`src/rtl/mult_div_unit_if.sv`:
```
// Request/result bundle between the execute stage and the multiply/divide unit.
// The core owns the master side; the unit owns the slave side.
interface mult_div_unit_if #(
  parameter int DATA_W = 32
);
  logic              i_start;
  logic [2:0]        i_op;
  logic [DATA_W-1:0] i_data_A;
  logic [DATA_W-1:0] i_data_B;
  logic              o_busy;
  logic              o_done;
  logic [DATA_W-1:0] o_hi;
  logic [DATA_W-1:0] o_lo;

  modport master (
    output i_start, i_op, i_data_A, i_data_B,
    input  o_busy, o_done, o_hi, o_lo
  );

  modport slave (
    input  i_start, i_op, i_data_A, i_data_B,
    output o_busy, o_done, o_hi, o_lo
  );
endinterface

```
`src/rtl/mult_div_unit.sv`:
```
// Iterative radix-2 multiply/divide unit owning the HI/LO registers.
// Works on operand magnitudes and applies the result signs in a final FIX cycle.
module mult_div_unit #(
  parameter int DATA_W = 32
) (
  input logic           i_clk,
  input logic           i_rst,
  mult_div_unit_if.slave bus
);

  localparam int CNT_W = $clog2(DATA_W + 1);

  localparam logic [2:0] OP_MTHI = 3'b100;
  localparam logic [2:0] OP_MTLO = 3'b101;

  typedef enum logic [1:0] {
    IDLE,
    CALC,
    FIX
  } state_t;

  state_t              state;
  logic [CNT_W-1:0]    count;
  logic                is_div;
  logic                neg_q;
  logic                neg_r;
  logic                div_zero;
  logic [2*DATA_W-1:0] acc;
  logic [DATA_W-1:0]   rem;
  logic [DATA_W-1:0]   mag_b;
  logic                busy;
  logic                done;
  logic [DATA_W-1:0]   hi;
  logic [DATA_W-1:0]   lo;

  logic                is_signed;
  logic                a_neg;
  logic                b_neg;
  logic [DATA_W-1:0]   in_mag_a;
  logic [DATA_W-1:0]   in_mag_b;
  logic [DATA_W:0]     mul_sum;
  logic [2*DATA_W-1:0] acc_mul_next;
  logic [DATA_W:0]     rem_shift;
  logic [DATA_W:0]     rem_diff;
  logic [2*DATA_W-1:0] acc_div_next;
  logic [DATA_W-1:0]   rem_div_next;

  // NOTE: every always_comb output gets a default first so no path can infer a latch.
  always_comb begin
    is_signed    = 1'b0;
    a_neg        = 1'b0;
    b_neg        = 1'b0;
    in_mag_a     = '0;
    in_mag_b     = '0;
    mul_sum      = '0;
    acc_mul_next = '0;
    rem_shift    = '0;
    rem_diff     = '0;
    acc_div_next = '0;
    rem_div_next = '0;

    // Signed ops have an even opcode; unsigned ones set bit 0.
    is_signed = ~bus.i_op[0];
    a_neg     = is_signed & bus.i_data_A[DATA_W-1];
    b_neg     = is_signed & bus.i_data_B[DATA_W-1];
    in_mag_a  = a_neg ? -bus.i_data_A : bus.i_data_A;
    in_mag_b  = b_neg ? -bus.i_data_B : bus.i_data_B;

    // Shift-add: multiplier sits in the low half and is consumed LSB first.
    mul_sum      = {1'b0, acc[2*DATA_W-1:DATA_W]} + (acc[0] ? {1'b0, mag_b} : '0);
    acc_mul_next = {mul_sum, acc[DATA_W-1:1]};

    // Restoring divide: dividend shifts out of the low half, quotient bits shift in.
    rem_shift    = {rem, acc[DATA_W-1]};
    rem_diff     = rem_shift - {1'b0, mag_b};
    acc_div_next = {acc[2*DATA_W-1:DATA_W], acc[DATA_W-2:0], ~rem_diff[DATA_W]};
    rem_div_next = rem_diff[DATA_W] ? rem_shift[DATA_W-1:0] : rem_diff[DATA_W-1:0];
  end

  // NOTE: sequential state uses non-blocking assignments only, so every register
  // samples the pre-edge value of the others.
  always_ff @(posedge i_clk) begin
    if (i_rst) begin
      state    <= IDLE;
      count    <= '0;
      is_div   <= 1'b0;
      neg_q    <= 1'b0;
      neg_r    <= 1'b0;
      div_zero <= 1'b0;
      acc      <= '0;
      rem      <= '0;
      mag_b    <= '0;
      busy     <= 1'b0;
      done     <= 1'b0;
      hi       <= '0;
      lo       <= '0;
    end else begin
      done <= 1'b0;
      unique case (state)
        IDLE: begin
          if (bus.i_start) begin
            if (!bus.i_op[2]) begin
              is_div   <= bus.i_op[1];
              neg_q    <= a_neg ^ b_neg;
              neg_r    <= a_neg;
              div_zero <= (bus.i_data_B == '0);
              acc      <= {{DATA_W{1'b0}}, in_mag_a};
              rem      <= '0;
              mag_b    <= in_mag_b;
              count    <= CNT_W'(DATA_W);
              busy     <= 1'b1;
              state    <= CALC;
            end else if (bus.i_op == OP_MTHI) begin
              hi <= bus.i_data_A;
            end else if (bus.i_op == OP_MTLO) begin
              lo <= bus.i_data_A;
            end
          end
        end

        CALC: begin
          if (is_div) begin
            acc <= acc_div_next;
            rem <= rem_div_next;
          end else begin
            acc <= acc_mul_next;
          end
          count <= count - 1'b1;
          if (count == CNT_W'(1)) begin
            state <= FIX;
          end
        end

        FIX: begin
          if (is_div) begin
            // Divide by zero leaves the remainder equal to the dividend; only LO is forced.
            lo <= div_zero ? '1 : (neg_q ? -acc[DATA_W-1:0] : acc[DATA_W-1:0]);
            hi <= neg_r ? -rem : rem;
          end else begin
            {hi, lo} <= neg_q ? -acc : acc;
          end
          busy  <= 1'b0;
          done  <= 1'b1;
          state <= IDLE;
        end

        default: begin
          busy  <= 1'b0;
          state <= IDLE;
        end
      endcase
    end
  end

  assign bus.o_busy = busy;
  assign bus.o_done = done;
  assign bus.o_hi   = hi;
  assign bus.o_lo   = lo;

endmodule
```
`src/flat_wrapper.sv`:
```
// flat-port wrapper written by rule: the top's interface ports become plain ports
module mult_div_unit_flat 
#(
  parameter int DATA_W = 32
)
  (i_clk, i_rst, bus_i_start, bus_i_op, bus_i_data_A, bus_i_data_B, bus_o_busy, bus_o_done, bus_o_hi, bus_o_lo);
  mult_div_unit_if #(.DATA_W(DATA_W)) bus_i ();
  input logic i_clk;
  input logic i_rst;
  input wire logic [$bits(bus_i.i_start)-1:0] bus_i_start;
  input wire logic [$bits(bus_i.i_op)-1:0] bus_i_op;
  input wire logic [$bits(bus_i.i_data_A)-1:0] bus_i_data_A;
  input wire logic [$bits(bus_i.i_data_B)-1:0] bus_i_data_B;
  output wire logic [$bits(bus_i.o_busy)-1:0] bus_o_busy;
  output wire logic [$bits(bus_i.o_done)-1:0] bus_o_done;
  output wire logic [$bits(bus_i.o_hi)-1:0] bus_o_hi;
  output wire logic [$bits(bus_i.o_lo)-1:0] bus_o_lo;
  assign bus_i.i_start = bus_i_start;
  assign bus_i.i_op = bus_i_op;
  assign bus_i.i_data_A = bus_i_data_A;
  assign bus_i.i_data_B = bus_i_data_B;
  assign bus_o_busy = bus_i.o_busy;
  assign bus_o_done = bus_i.o_done;
  assign bus_o_hi = bus_i.o_hi;
  assign bus_o_lo = bus_i.o_lo;
  mult_div_unit #(.DATA_W(DATA_W)) u_core (.i_clk(i_clk), .i_rst(i_rst), .bus(bus_i));
endmodule
```
`config.mk`:
```
export PLATFORM = asap7
export DESIGN_NAME = mult_div_unit_flat
export DESIGN_NICKNAME = d
export VERILOG_FILES = /design/src/rtl/mult_div_unit_if.sv /design/src/rtl/mult_div_unit.sv /design/src/flat_wrapper.sv
export SDC_FILE = /design/constraint.sdc
export NUM_CORES = 1
export LEC_CHECK = 0
export BUFFER_PORTS_ARGS = -buffer_cell BUFx2_ASAP7_75t_R
export CAP_MARGIN = 10
export CORE_MARGIN = 2
export CORE_UTILIZATION = 55
export CORNER = BC
export CTS_CLUSTER_SIZE = 28
export DETAILED_ROUTE_END_ITERATION = 8
export PLACE_DENSITY = 0.75
export RECOVER_POWER = 50
export SLEW_MARGIN = 20
export SYNTH_ARGS = -nofsm -noshare
export SYNTH_HDL_FRONTEND = slang
export SYNTH_SLANG_ARGS = --single-unit
```
`constraint.sdc`:
```
# times in ps, capacitances in fF
create_clock -name i_clk -period 1030 [get_ports i_clk]
set_clock_uncertainty 10 [all_clocks]
set_input_delay 154.5 -clock i_clk [delete_from_list [all_inputs] [get_ports i_clk]]
set_output_delay 154.5 -clock i_clk [all_outputs]
set_load 0.5 [all_outputs]
```
# Word level (Yosys, flattened, before mapping)
# Cells that the tools add are included.
# classes
add_sub_neg	8
eq_ne	14
n_mux	38
bitwise_logic	7
reduce_logical	12
# ops
op	count
two-way mux 32 bit	19
two-way mux 64 bit	4
case mux 32 bit (2 select lines)	3
negation 32 bit	4
case mux 64 bit (2 select lines)	1
negation 64 bit	1
adder 32 x 33 -> 33 bit	1
subtractor 33 x 32 -> 33 bit	1
zero test 32 bit	1
two-way mux 6 bit	2
case mux 6 bit (2 select lines)	1
AND reduction 3 bit	4
AND reduction 4 bit	3
inequality test 2 bit, second input constant	5
inequality test 2 x 1 -> 1 bit, second input constant	4
== test 3 bit, second input constant	2
== test 6 x 1 -> 1 bit, second input constant	1
two-way mux 2 bit	3
subtractor 6 x 1 -> 6 bit, second input constant	1
AND reduction 5 bit	1
NOT 1 bit	4
case mux 2 bit (2 select lines)	1
nonzero test 2 bit	2
two-way mux 1 bit	3
other kinds (6)	7
# totals
regBits	206
inputBits	70
wordCells	93

# Logic depth before layout (Yosys ltp)
# Gate-level depths: netlist (run 1).
# depth
word_depth	6
ltp_mapped	14

# Worst setup path after synthesis (run 1)
# No wires, ideal clock.
# synth_path
path_type	input -> register
startpoint	in bus_i_data_B[4]
endpoint	reg u_core.mag_b[31]
setup_ps	15.4
arrival_time_ps	438.5
t_required_ps	1004.6
setup_slack_ps	566.1
path_stages	10
cell_sequence	OR5x1 -> OR5x1 -> OR3x1 -> OR2x2 -> OR4x1 -> OR4x1 -> OR3x1 -> OR4x1 -> NAND2x1 -> AO32x1
# synth_via
elab_chain_len	2
# synth_rtl
item	line	rtl
start: declaration	flat_wrapper.sv:13	input wire logic [$bits(bus_i.i_data_B)-1:0] bus_i_data_B;
negation 32 bit	mult_div_unit.sv:67	in_mag_b = b_neg ? -bus.i_data_B : bus.i_data_B;
two-way mux 32 bit	mult_div_unit.sv:67	
end signal: assignment	mult_div_unit.sv:109	mag_b <= in_mag_b;
end: declaration	mult_div_unit.sv:30	logic [DATA_W-1:0] mag_b;
# Every way passes these cells.
# A chain may end at the register's enable or synchronous reset.

# Final worst setup path (run 1)
# layout_path
startpoint	reg u_core.acc[0]
endpoint	reg u_core.acc[62]
# layout_via
elab_chain_len	4
# layout_rtl
item	line	rtl
start: declaration	mult_div_unit.sv:28	logic [2*DATA_W-1:0] acc;
start signal: assignment	mult_div_unit.sv:107	acc <= {{DATA_W{1'b0}}, in_mag_a};
start signal: assignment	mult_div_unit.sv:123	acc <= acc_div_next;
start signal: assignment	mult_div_unit.sv:126	acc <= acc_mul_next;
two-way mux 32 bit	mult_div_unit.sv:70	mul_sum = {1'b0, acc[2*DATA_W-1:DATA_W]} + (acc[0] ? {1'b0, mag_b} : '0);
adder 32 x 33 -> 33 bit	mult_div_unit.sv:70	
two-way mux 64 bit	mult_div_unit.sv:122	if (is_div) begin
case mux 64 bit (2 select lines)	mult_div_unit.sv:99	unique case (state)
# Every way passes these cells. The select of a mux whose other input is x is not followed.

==> summary.txt, run 1 <==
Area growth, synth to finish: 1.71%
Cts bufs inserted: 14
Sequential Power Share: 37.1%
Maximum clock path buffer count: 3
Top-Level Pins: 136
Routed Antenna Nets: 0
DRC Markers: 0
Via count: 22.5k
Die H: 26.8 um
Synth cell types: 38
Mapped Cells: 2441
Register area share after synthesis: 21.0%
Combinational family with the most area after synthesis: compound AO/OA/AOI/OAI gates
First-pass DRT Iterations: 5
CP endpoint kind: flip-flop
Port Buffers: 135
Slowest stage delay, CP: 139 ps
Fin util: 57.1%
GP Congestion: 0.621
Fillers: 2690
GRT overflow: 0
Dpl cell area: 285 um^2
Drt wl/cell: 2.88 um
Total global-route track usage: 11.6%
Sink Count: 206
Post-CTS Setup Inserts: 0
CP bufs+invs: 1
Int Power: 695 uW
Register area: 60.1 um^2
YS warnings: 1
XOR/XNOR share of the synthesized area: 15.1%
Status: finished clean
Rows: 83
Area of the mapped netlist: 286 um^2
FF+latch count, synth: 206
Min Tclk post-route: 511 ps
Compound-Gate Fraction of Synth Area: 28.7%
Hold Fails Final Rpt: 0
Setup TNS: 0 ps
Tightest Hold Check Type: reg -> reg
Family with the most delay on the worst path: flip-flops
Switching share of power: 34.9%
Htree depth: 1
TritonCTS clock tree: done
Final setup viols: 0
Top_reg_cell synth: DFFHQNx1
Clk pwr share: 24.0%
CP arrival: 557 ps
HPWL after detailed placement: 5.55 mm
Comb pwr share: 38.8%
Pins Over Slew Limit: 0
Vias in the first global route: 19.5k
Skew-Pair Late Insertion Delay: 66 ps
Largest net degree at the start of global routing: 79
Adder and majority cell fraction of the synthesized area: 1.86%
Crit share post-route: 49.6%
CP Cell Sequence: BUFx3 -> OR3x1 -> AND4x1 -> AND4x1 -> OA211x2 -> OA211x2 -> AO211x2 -> AO21x1 -> AO21x1 -> XOR2x2 -> AO32x1
Post-route cell area: 291 um^2
Die area: 718 um^2
PwrDens: 3670 mW/mm^2
DRT Wirelength: 7.35 mm
Root buf cell: BUFx8
Net Switching: 373 uW
Max Fclk: 1.96 GHz
Critical path required time: 1076 ps
Die Width: 26.8 um
Area of the core: 509 um^2
Critical path type: reg -> reg
Area of the multi-input gates: 200 um^2
Diode count: 0
Initial Utilization: 56.1%
Layout cell share with drive strength beyond 1: 40.1%
Worst slew pin tran: 286 ps
CTS-repair resized insts: 0
Max Cap Viol: 0
Leak: 209 nW
Largest fanout on the critical path: 42
Max-slew headroom: 10.7%
Syn avg cell area: 0.117 um^2
Simple-gate portion of the synthesized area: 24.5%
CP max-delay cell: DFFHQNx1
Final net count: 2448
Worst vdd ir: 1.82 mV
First-pass GRT wire length: 10.9 mm
Net count after synthesis: 2512
RSZ-0062 raised after global routing: no
CP startpoint kind: flip-flop
Initial DRC count: 657
Hold Buf Count CTS: 0
Worst-path clk slew: 13 ps
Final Power: 1.07 mW
Vias/cell: 8.83
Post-synth ARST share: 0%
path summary, 6_finish.rpt:
kind	start	to	slack, ps	cells after the start
hold / removal	u_core.bus.o_hi[19]$_SDFFE_PP0P_	u_core.bus.o_hi[19]$_SDFFE_PP0P_	34	2
hold reg to reg	u_core.bus.o_hi[19]$_SDFFE_PP0P_	u_core.bus.o_hi[19]$_SDFFE_PP0P_	34	2
setup reg to reg	u_core.acc[0]$_SDFFE_PP0P_	u_core.acc[62]$_SDFFE_PP0P_	519	11
setup / recovery	u_core.acc[0]$_SDFFE_PP0P_	u_core.acc[62]$_SDFFE_PP0P_	519	11
cells in the mapped netlist, drive strengths merged, types with 39 or more instances:
library cell	instances	area (um^2)
OR3	106	9.27
OAI22	42	6.12
AO221	61	8.89
AOI21	41	4.78
OR2	63	5.51
NAND2	87	7.61
AND2	174	15.2
AO21	243	21.3
NOR2	115	10.1
MAJ	39	5.12
OAI21	49	5.72
DFFHQN	206	60.1
XOR2	54	8.66
XNOR2	215	34.5
OA21	118	12.0
AND4	64	6.53
BUF	228	16.6
AND3	108	9.45
INV	198	8.66
OA211	98	11.4
worst min-delay path, cell delays in order, from the launching register on:
cell	delay [ps]
DFFHQNx1	37
OR3x1	13
OAI21x1	5
layout make-up:
class / instances / area share [%]
inverters: 198 / 2.98
multi-input cells: 1809 / 69.0
clock buffers: 19 / 1.71
well taps: 166 / 1.67
clock inverters: 4 / 0.211
flip-flops and latches: 206 / 20.7
repair buffers: 148 / 3.80
power by group through the flow:
stage / Combinational [mW] / Clock [mW] / Sequential, mW
CTS: 0.409 / 0.256 / 0.396
global placement: 0.405 / 0 / 0.404
finish: 0.414 / 0.257 / 0.396
floorplan: 0.404 / 0 / 0.366
detailed placement: 0.408 / 0 / 0.405
global route: 0.427 / 0.265 / 0.398
per-stage QoR:
step	hold WS [ps]	setup WS (ps)	instances
final	33.6	519	2550
after global routing	35.1	514	2550
after CTS	33.6	592	2550
after detailed placement	32.9	530	2527
after global placement	33.2	531	2526
after floorplan	31.8	566	2441
metal layers:
metal / GRT usage, % / routed length [um] / vias to the layer above
M7: 0 / 0 / -
M6: 0 / 0 / 0
M5: 2.46 / 244 / 0
M4: 3.26 / 952 / 164
M3: 23.9 / 3560 / 1692
M2: 26.5 / 2600 / 12300
M1: - / - / 8375
sequential cells by signal, indices dropped and copies added (netlist names), 2 cells and up:
name             flops
u_core.rem          32
u_core.mag_b        32
u_core.acc          64
u_core.bus.o_hi     32
u_core.bus.o_lo     32
u_core.count         6
u_core.state         2
cells in the final DEF, fill, tap and decap left out, drive strengths merged, types with 98 or more instances in the layout:
master / n
OA21: 118
AND2: 174
AND3: 108
XNOR2: 215
BUF: 167
INV: 201
OA211: 98
DFFHQN: 206
AO21: 243
NOR2: 115
OR3: 106
cells by family after synthesis:
kind of cell	count (synthesis)
simple gates	770
buf+inv	426
xor+xnor	269
flops	206
compound gates	730
fa+ha+maj	40
Power figures use the tool's default switching activity.
==> run 2: changes to the inputs <==
- ABC_AREA: unset -> 1
- PLACE_DENSITY: 0.75 -> 0.78
- clock period: 1030 -> 425 ps (I/O delays scaled with it)
==> summary.txt, run 2 <==
Leak: 225 nW
Area of the multi-input gates: 229 um^2
Max Cap Viol: 1
Critical path type: reg -> reg
Hold Buf Count CTS: 0
Largest fanout on the critical path: 30
Most common cell after layout, fill and taps aside: INVx1
Most frequent cells in the layout: 431 x INVx1, 323 x AOI21x1, 306 x NAND2x1
GRT overflow: 0
Skew-Pair Late Insertion Delay: 67 ps
First-pass GRT wire length: 13.4 mm
Post-synth ARST share: 0%
Htree depth: 1
First-pass DRT Iterations: 5
Sink Count: 206
Root buf cell: BUFx8
Top-Level Pins: 136
CP startpoint kind: flip-flop
Total global-route track usage: 13.1%
Syn avg cell area: 0.110 um^2
RSZ-0062 raised after global routing: no
Pins Over Slew Limit: 65
GP Congestion: 0.659
Top-count cell post-synth: INVx1
Min Tclk post-route: 351 ps
Hold Fails Final Rpt: 0
Tightest Hold Check Type: in -> reg
Initial DRC count: 572
Top_reg_cell synth: DFFHQNx1
Worst vdd ir: 4.59 mV
Setup TNS: 0 ps
Synth top area share: 18.6%
CTS-repair resized insts: 0
PwrDens: 6600 mW/mm^2
FF+latch count, synth: 206
Max reg flops: 64
Final setup viols: 0
CP arrival: 390 ps
Vias/cell: 8.28
Die area: 798 um^2
Area growth, synth to finish: 2.73%
HPWL after detailed placement: 7.27 mm
Fillers: 3035
Port Buffers: 135
Worst slew pin tran: 409 ps
Top cells by area, synth: DFFHQNx1 19%, AOI21x1 12%, NAND2x1 8.3%
Die Width: 28.2 um
Die H: 28.2 um
Net count after synthesis: 3013
Critical path required time: 464 ps
Commonest cells in the netlist: 431 x INVx1, 323 x AOI21x1, 305 x NAND2x1, 250 x NOR2x1, 231 x AO21x1
Routed Antenna Nets: 0
Max-slew headroom: -27.9%
DRT Wirelength: 9.00 mm
Worst hold margin: 7.50 ps
Drt wl/cell: 2.86 um
Reg with most FFs: u_core.acc
Vias in the first global route: 23.5k
Post-CTS Setup Inserts: 0
Status: complete, but fails checks
Layout cell share with drive strength beyond 1: 24.9%
YS warnings: 1
TritonCTS clock tree: done
CP endpoint kind: flip-flop
Mapped Cells: 2942
Cts bufs inserted: 14
Via count: 26.1k
Final net count: 3035
Largest net degree at the start of global routing: 90
DRC Markers: 0
Register area share after synthesis: 18.6%
Area of the mapped netlist: 323 um^2
Diode count: 0
Initial Utilization: 55.7%
Crit share post-route: 82.7%
Worst-path clk slew: 16 ps
Register area: 60.1 um^2
Max Fclk: 2.85 GHz
Synth cell types: 47
Synth area leader: DFFHQNx1
Failing checks: capacitance limit, slew limit
Area of the core: 580 um^2
Rows: 89
Maximum clock path buffer count: 3
run 2: cell count changes in the layout (fill, tap and decap cells not counted), moves of 45 or more:
cell and delta:
AOI21x1 +282, INVx1 +234, NAND2x1 +219, XNOR2x2 -187, OAI21x1 +138, NOR2x1 +134
OA21x2 +109, OR3x1 -99, OA211x2 -83, OR2x2 -48, AND2x2 -45
run 2: critical path: stages (launching register included):
cell and delay, ps:
DFFHQNx1 73, BUFx6f 35, NOR2x1 23, AND2x2 21, NOR2x1 17, NAND2x1 21, NOR2x1 19, AND2x2 19
NAND2x1 13, AOI21x1 15, NOR2x1 11, XNOR2x2 22, NAND2x1 7, AOI21x1 12
run 2: layer usage:
layer | vias to the layer above | wire length (um) | track usage, %
M3 | 2059 | 4410 | 27.4
M2 | 14000 | 3010 | 28.7
M6 | 4 | 0 | 0
M7 | - | 14 | 0.161
M4 | 222 | 1180 | 3.70
M5 | 4 | 387 | 3.61
M1 | 9737 | - | -
run 2: cell type report:
class	count	share of cell area [%]
multi-input combinational	2142	69.0
sequential	206	18.1
inverter	436	5.80
timing repair buffer	164	3.75
tap	178	1.56
clock buffer	18	1.49
clock inverter	5	0.307
run 2: cells by family after synthesis:
| group | synth area share (%) |
|---|---|
| and+or+nand+nor | 27.4 |
| adders and majority gates | 0.307 |
| buffers and inverters | 10.5 |
| AOI/OAI and AO/OA | 36.2 |
| xor gates and xnor gates | 6.98 |
| DFF | 18.6 |
run 2: final timing paths:
path / from / end / slack, ps / cells after the start
hold / removal: bus_i_data_B[29] / u_core.mag_b[29]$_SDFFE_PP0P_ / 7 / 3
hold reg to reg: u_core.bus.o_lo[1]$_SDFFE_PP0P_ / u_core.bus.o_lo[1]$_SDFFE_PP0P_ / 31 / 1
setup / recovery: u_core.acc[0]$_SDFFE_PP0P_ / u_core.acc[52]$_SDFFE_PP0P_ / 74 / 13
setup reg to reg: u_core.acc[0]$_SDFFE_PP0P_ / u_core.acc[52]$_SDFFE_PP0P_ / 74 / 13
run 2: per-stage QoR:
step / std cells / power [mW] / worst slack [ps] / instance area [um^2] / utilization, %
final: 3149 / 2.19 / 73.6 / 332 / 57.3
after global placement: 3126 / 1.54 / 80.5 / 326 / 56.3
after detailed placement: 3126 / 1.55 / 78.4 / 326 / 56.3
after global routing: 3149 / 2.23 / 68.0 / 332 / 57.3
after CTS: 3149 / 2.18 / 86.3 / 332 / 57.3
after floorplan: 2942 / 1.45 / 131 / 323 / -
run 2: report_power, final:
group / switching, mW / internal (mW)
logic: 0.416 / 0.296
registers: 0.0505 / 0.777
clock network: 0.312 / 0.340
total: 0.778 / 1.41
==> run 3: changes to the inputs <==
- clock period: 425 -> 290 ps (I/O delays scaled with it)
==> summary.txt, run 3 (synthesized netlist as in run 2, its figures left out) <==
Min Tclk post-route: 316 ps
Max Cap Viol: 0
Reg with most FFs: u_core.acc
First-pass DRT Iterations: 6
Most frequent cells in the layout: 428 x INVx1, 323 x AOI21x1, 302 x NAND2x1
DRC Markers: 0
CP startpoint kind: flip-flop
TritonCTS clock tree: done
Vias in the first global route: 24.1k
Critical path type: reg -> reg
Worst-path clk slew: 14 ps
Hold Fails Final Rpt: 0
Final setup viols: 28
RSZ-0062 raised after global routing: yes
Die Width: 28.2 um
Maximum clock path buffer count: 3
Die H: 28.2 um
CP Cell Sequence: INVx1 -> NOR2x2 -> BUFx6f -> OA211x2 -> AOI211x1
Placed insts: 3272
Crit share post-route: 109%
Total global-route track usage: 13.5%
Max-slew headroom: 15.6%
Status: complete, but fails checks
Drt wl/cell: 2.77 um
GRT overflow: 0
Worst slew pin tran: 270 ps
Most common cell after layout, fill and taps aside: INVx1
Setup TNS: -122 ps
Via count: 27.4k
Rows: 89
Routed Antenna Nets: 0
Worst hold margin: 2.90 ps
Initial DRC count: 595
Diode count: 0
Fillers: 2906
WL M2: 3.03 mm
Initial Utilization: 55.7%
Post-route cell area: 354 um^2
Htree depth: 1
Area of the core: 580 um^2
Port Buffers: 135
Root buf cell: BUFx8
Area growth, synth to finish: 9.53%
Top Metal Used: M7
Dpl cell area: 340 um^2
Vias/cell: 8.14
Register area: 60.1 um^2
GP Congestion: 0.695
Max Fclk: 3.16 GHz
Finished Layout Cells: 3371
M3 Routed Length: 4.55 mm
Largest fanout on the critical path: 89
Die area: 798 um^2
Fin util: 61.0%
HPWL after detailed placement: 7.62 mm
Leak: 253 nW
Sink Count: 206
Top-Level Pins: 136
Slowest stage delay, CP: 66 ps
Layout cell share with drive strength beyond 1: 31.1%
Critical path required time: 331 ps
Tightest Hold Check Type: in -> reg
Worst vdd ir: 4.80 mV
Area of the multi-input gates: 230 um^2
PwrDens: 9380 mW/mm^2
First-pass GRT wire length: 13.7 mm
Final worst-path setup slack: -26.3 ps
Cts bufs inserted: 14
Pins Over Slew Limit: 0
CP endpoint kind: flip-flop
DRT Wirelength: 9.34 mm
Max reg flops: 64
Final net count: 3256
Routed wl M4: 1.27 mm
Skew-Pair Late Insertion Delay: 67 ps
CP arrival: 357 ps
Largest net degree at the start of global routing: 90
Failing checks: setup timing
CP max-delay cell: OA211x2
-- run 3: changes by cell type in the layout (fill, tap and decap cells not counted), sizes merged --
cell  delta
BUF    +223
INV      -1
-- run 3: stage by stage --
step / power (mW) / setup slack [ps]
6_report: 3.32 / -26.3
5_1_grt: 3.38 / -11.1
4_1_cts: 3.29 / 0.115
3_5_place_dp: 2.31 / 2.40
3_3_place_gp: 2.30 / 4.61
2_1_floorplan: 2.12 / 0.0198
-- run 3: repair_timing --
item,CTS,global route
setup endpoints to repair,1,55
pin swaps,0,35
hold buffers,41,3
gates resized for setup,1,38
setup buffers,0,27
cloned,0,4
hold endpoints to repair,30,3
-- run 3: final cells by class --
type / count / area share, %
Inverter: 436 / 5.45
Multi-Input combinational cell: 2142 / 65.1
Timing Repair inverter: 1 / 0.0288
Sequential cell: 206 / 17.0
Clock inverter: 3 / 0.231
Clock buffer: 21 / 1.59
Tap cell: 178 / 1.47
Timing Repair Buffer: 384 / 9.19
-- run 3: final timing paths --
path	from	end	slack (ps)	depth (start not counted)
max reg2reg	u_core.state[0]$_SDFFE_PP0P_	u_core.bus.o_lo[1]$_SDFFE_PP0P_	-26	5
min	bus_i_data_B[25]	u_core.mag_b[25]$_SDFFE_PP0P_	3	4
min reg2reg	u_core.bus.o_lo[1]$_SDFFE_PP0P_	u_core.bus.o_lo[1]$_SDFFE_PP0P_	32	1
max	u_core.state[0]$_SDFFE_PP0P_	u_core.bus.o_lo[1]$_SDFFE_PP0P_	-26	5
-- run 3: where the power goes --
part	internal (mW)	total [mW]	switching (mW)
logic	0.473	1.11	0.641
clock network	0.553	1.00	0.448
registers	1.14	1.20	0.0664
total	2.16	3.32	1.16
-- run 3: metal layers --
layer | track usage [%] | up-vias
M1 | - | 10200
M2 | 29.8 | 14600
M3 | 27.9 | 2309
M4 | 3.32 | 290
M5 | 3.91 | 14
M6 | 0.0153 | 8
M7 | 0.281 | -
-- run 3: critical path, delay by kind of cell, from the launching register on --
family                 cells  cell delay [ps]
buffers and inverters      2               60
AO/OA/AOI/OAI              2               79
flip-flops                 1               52
AND/OR/NAND/NOR            1               14
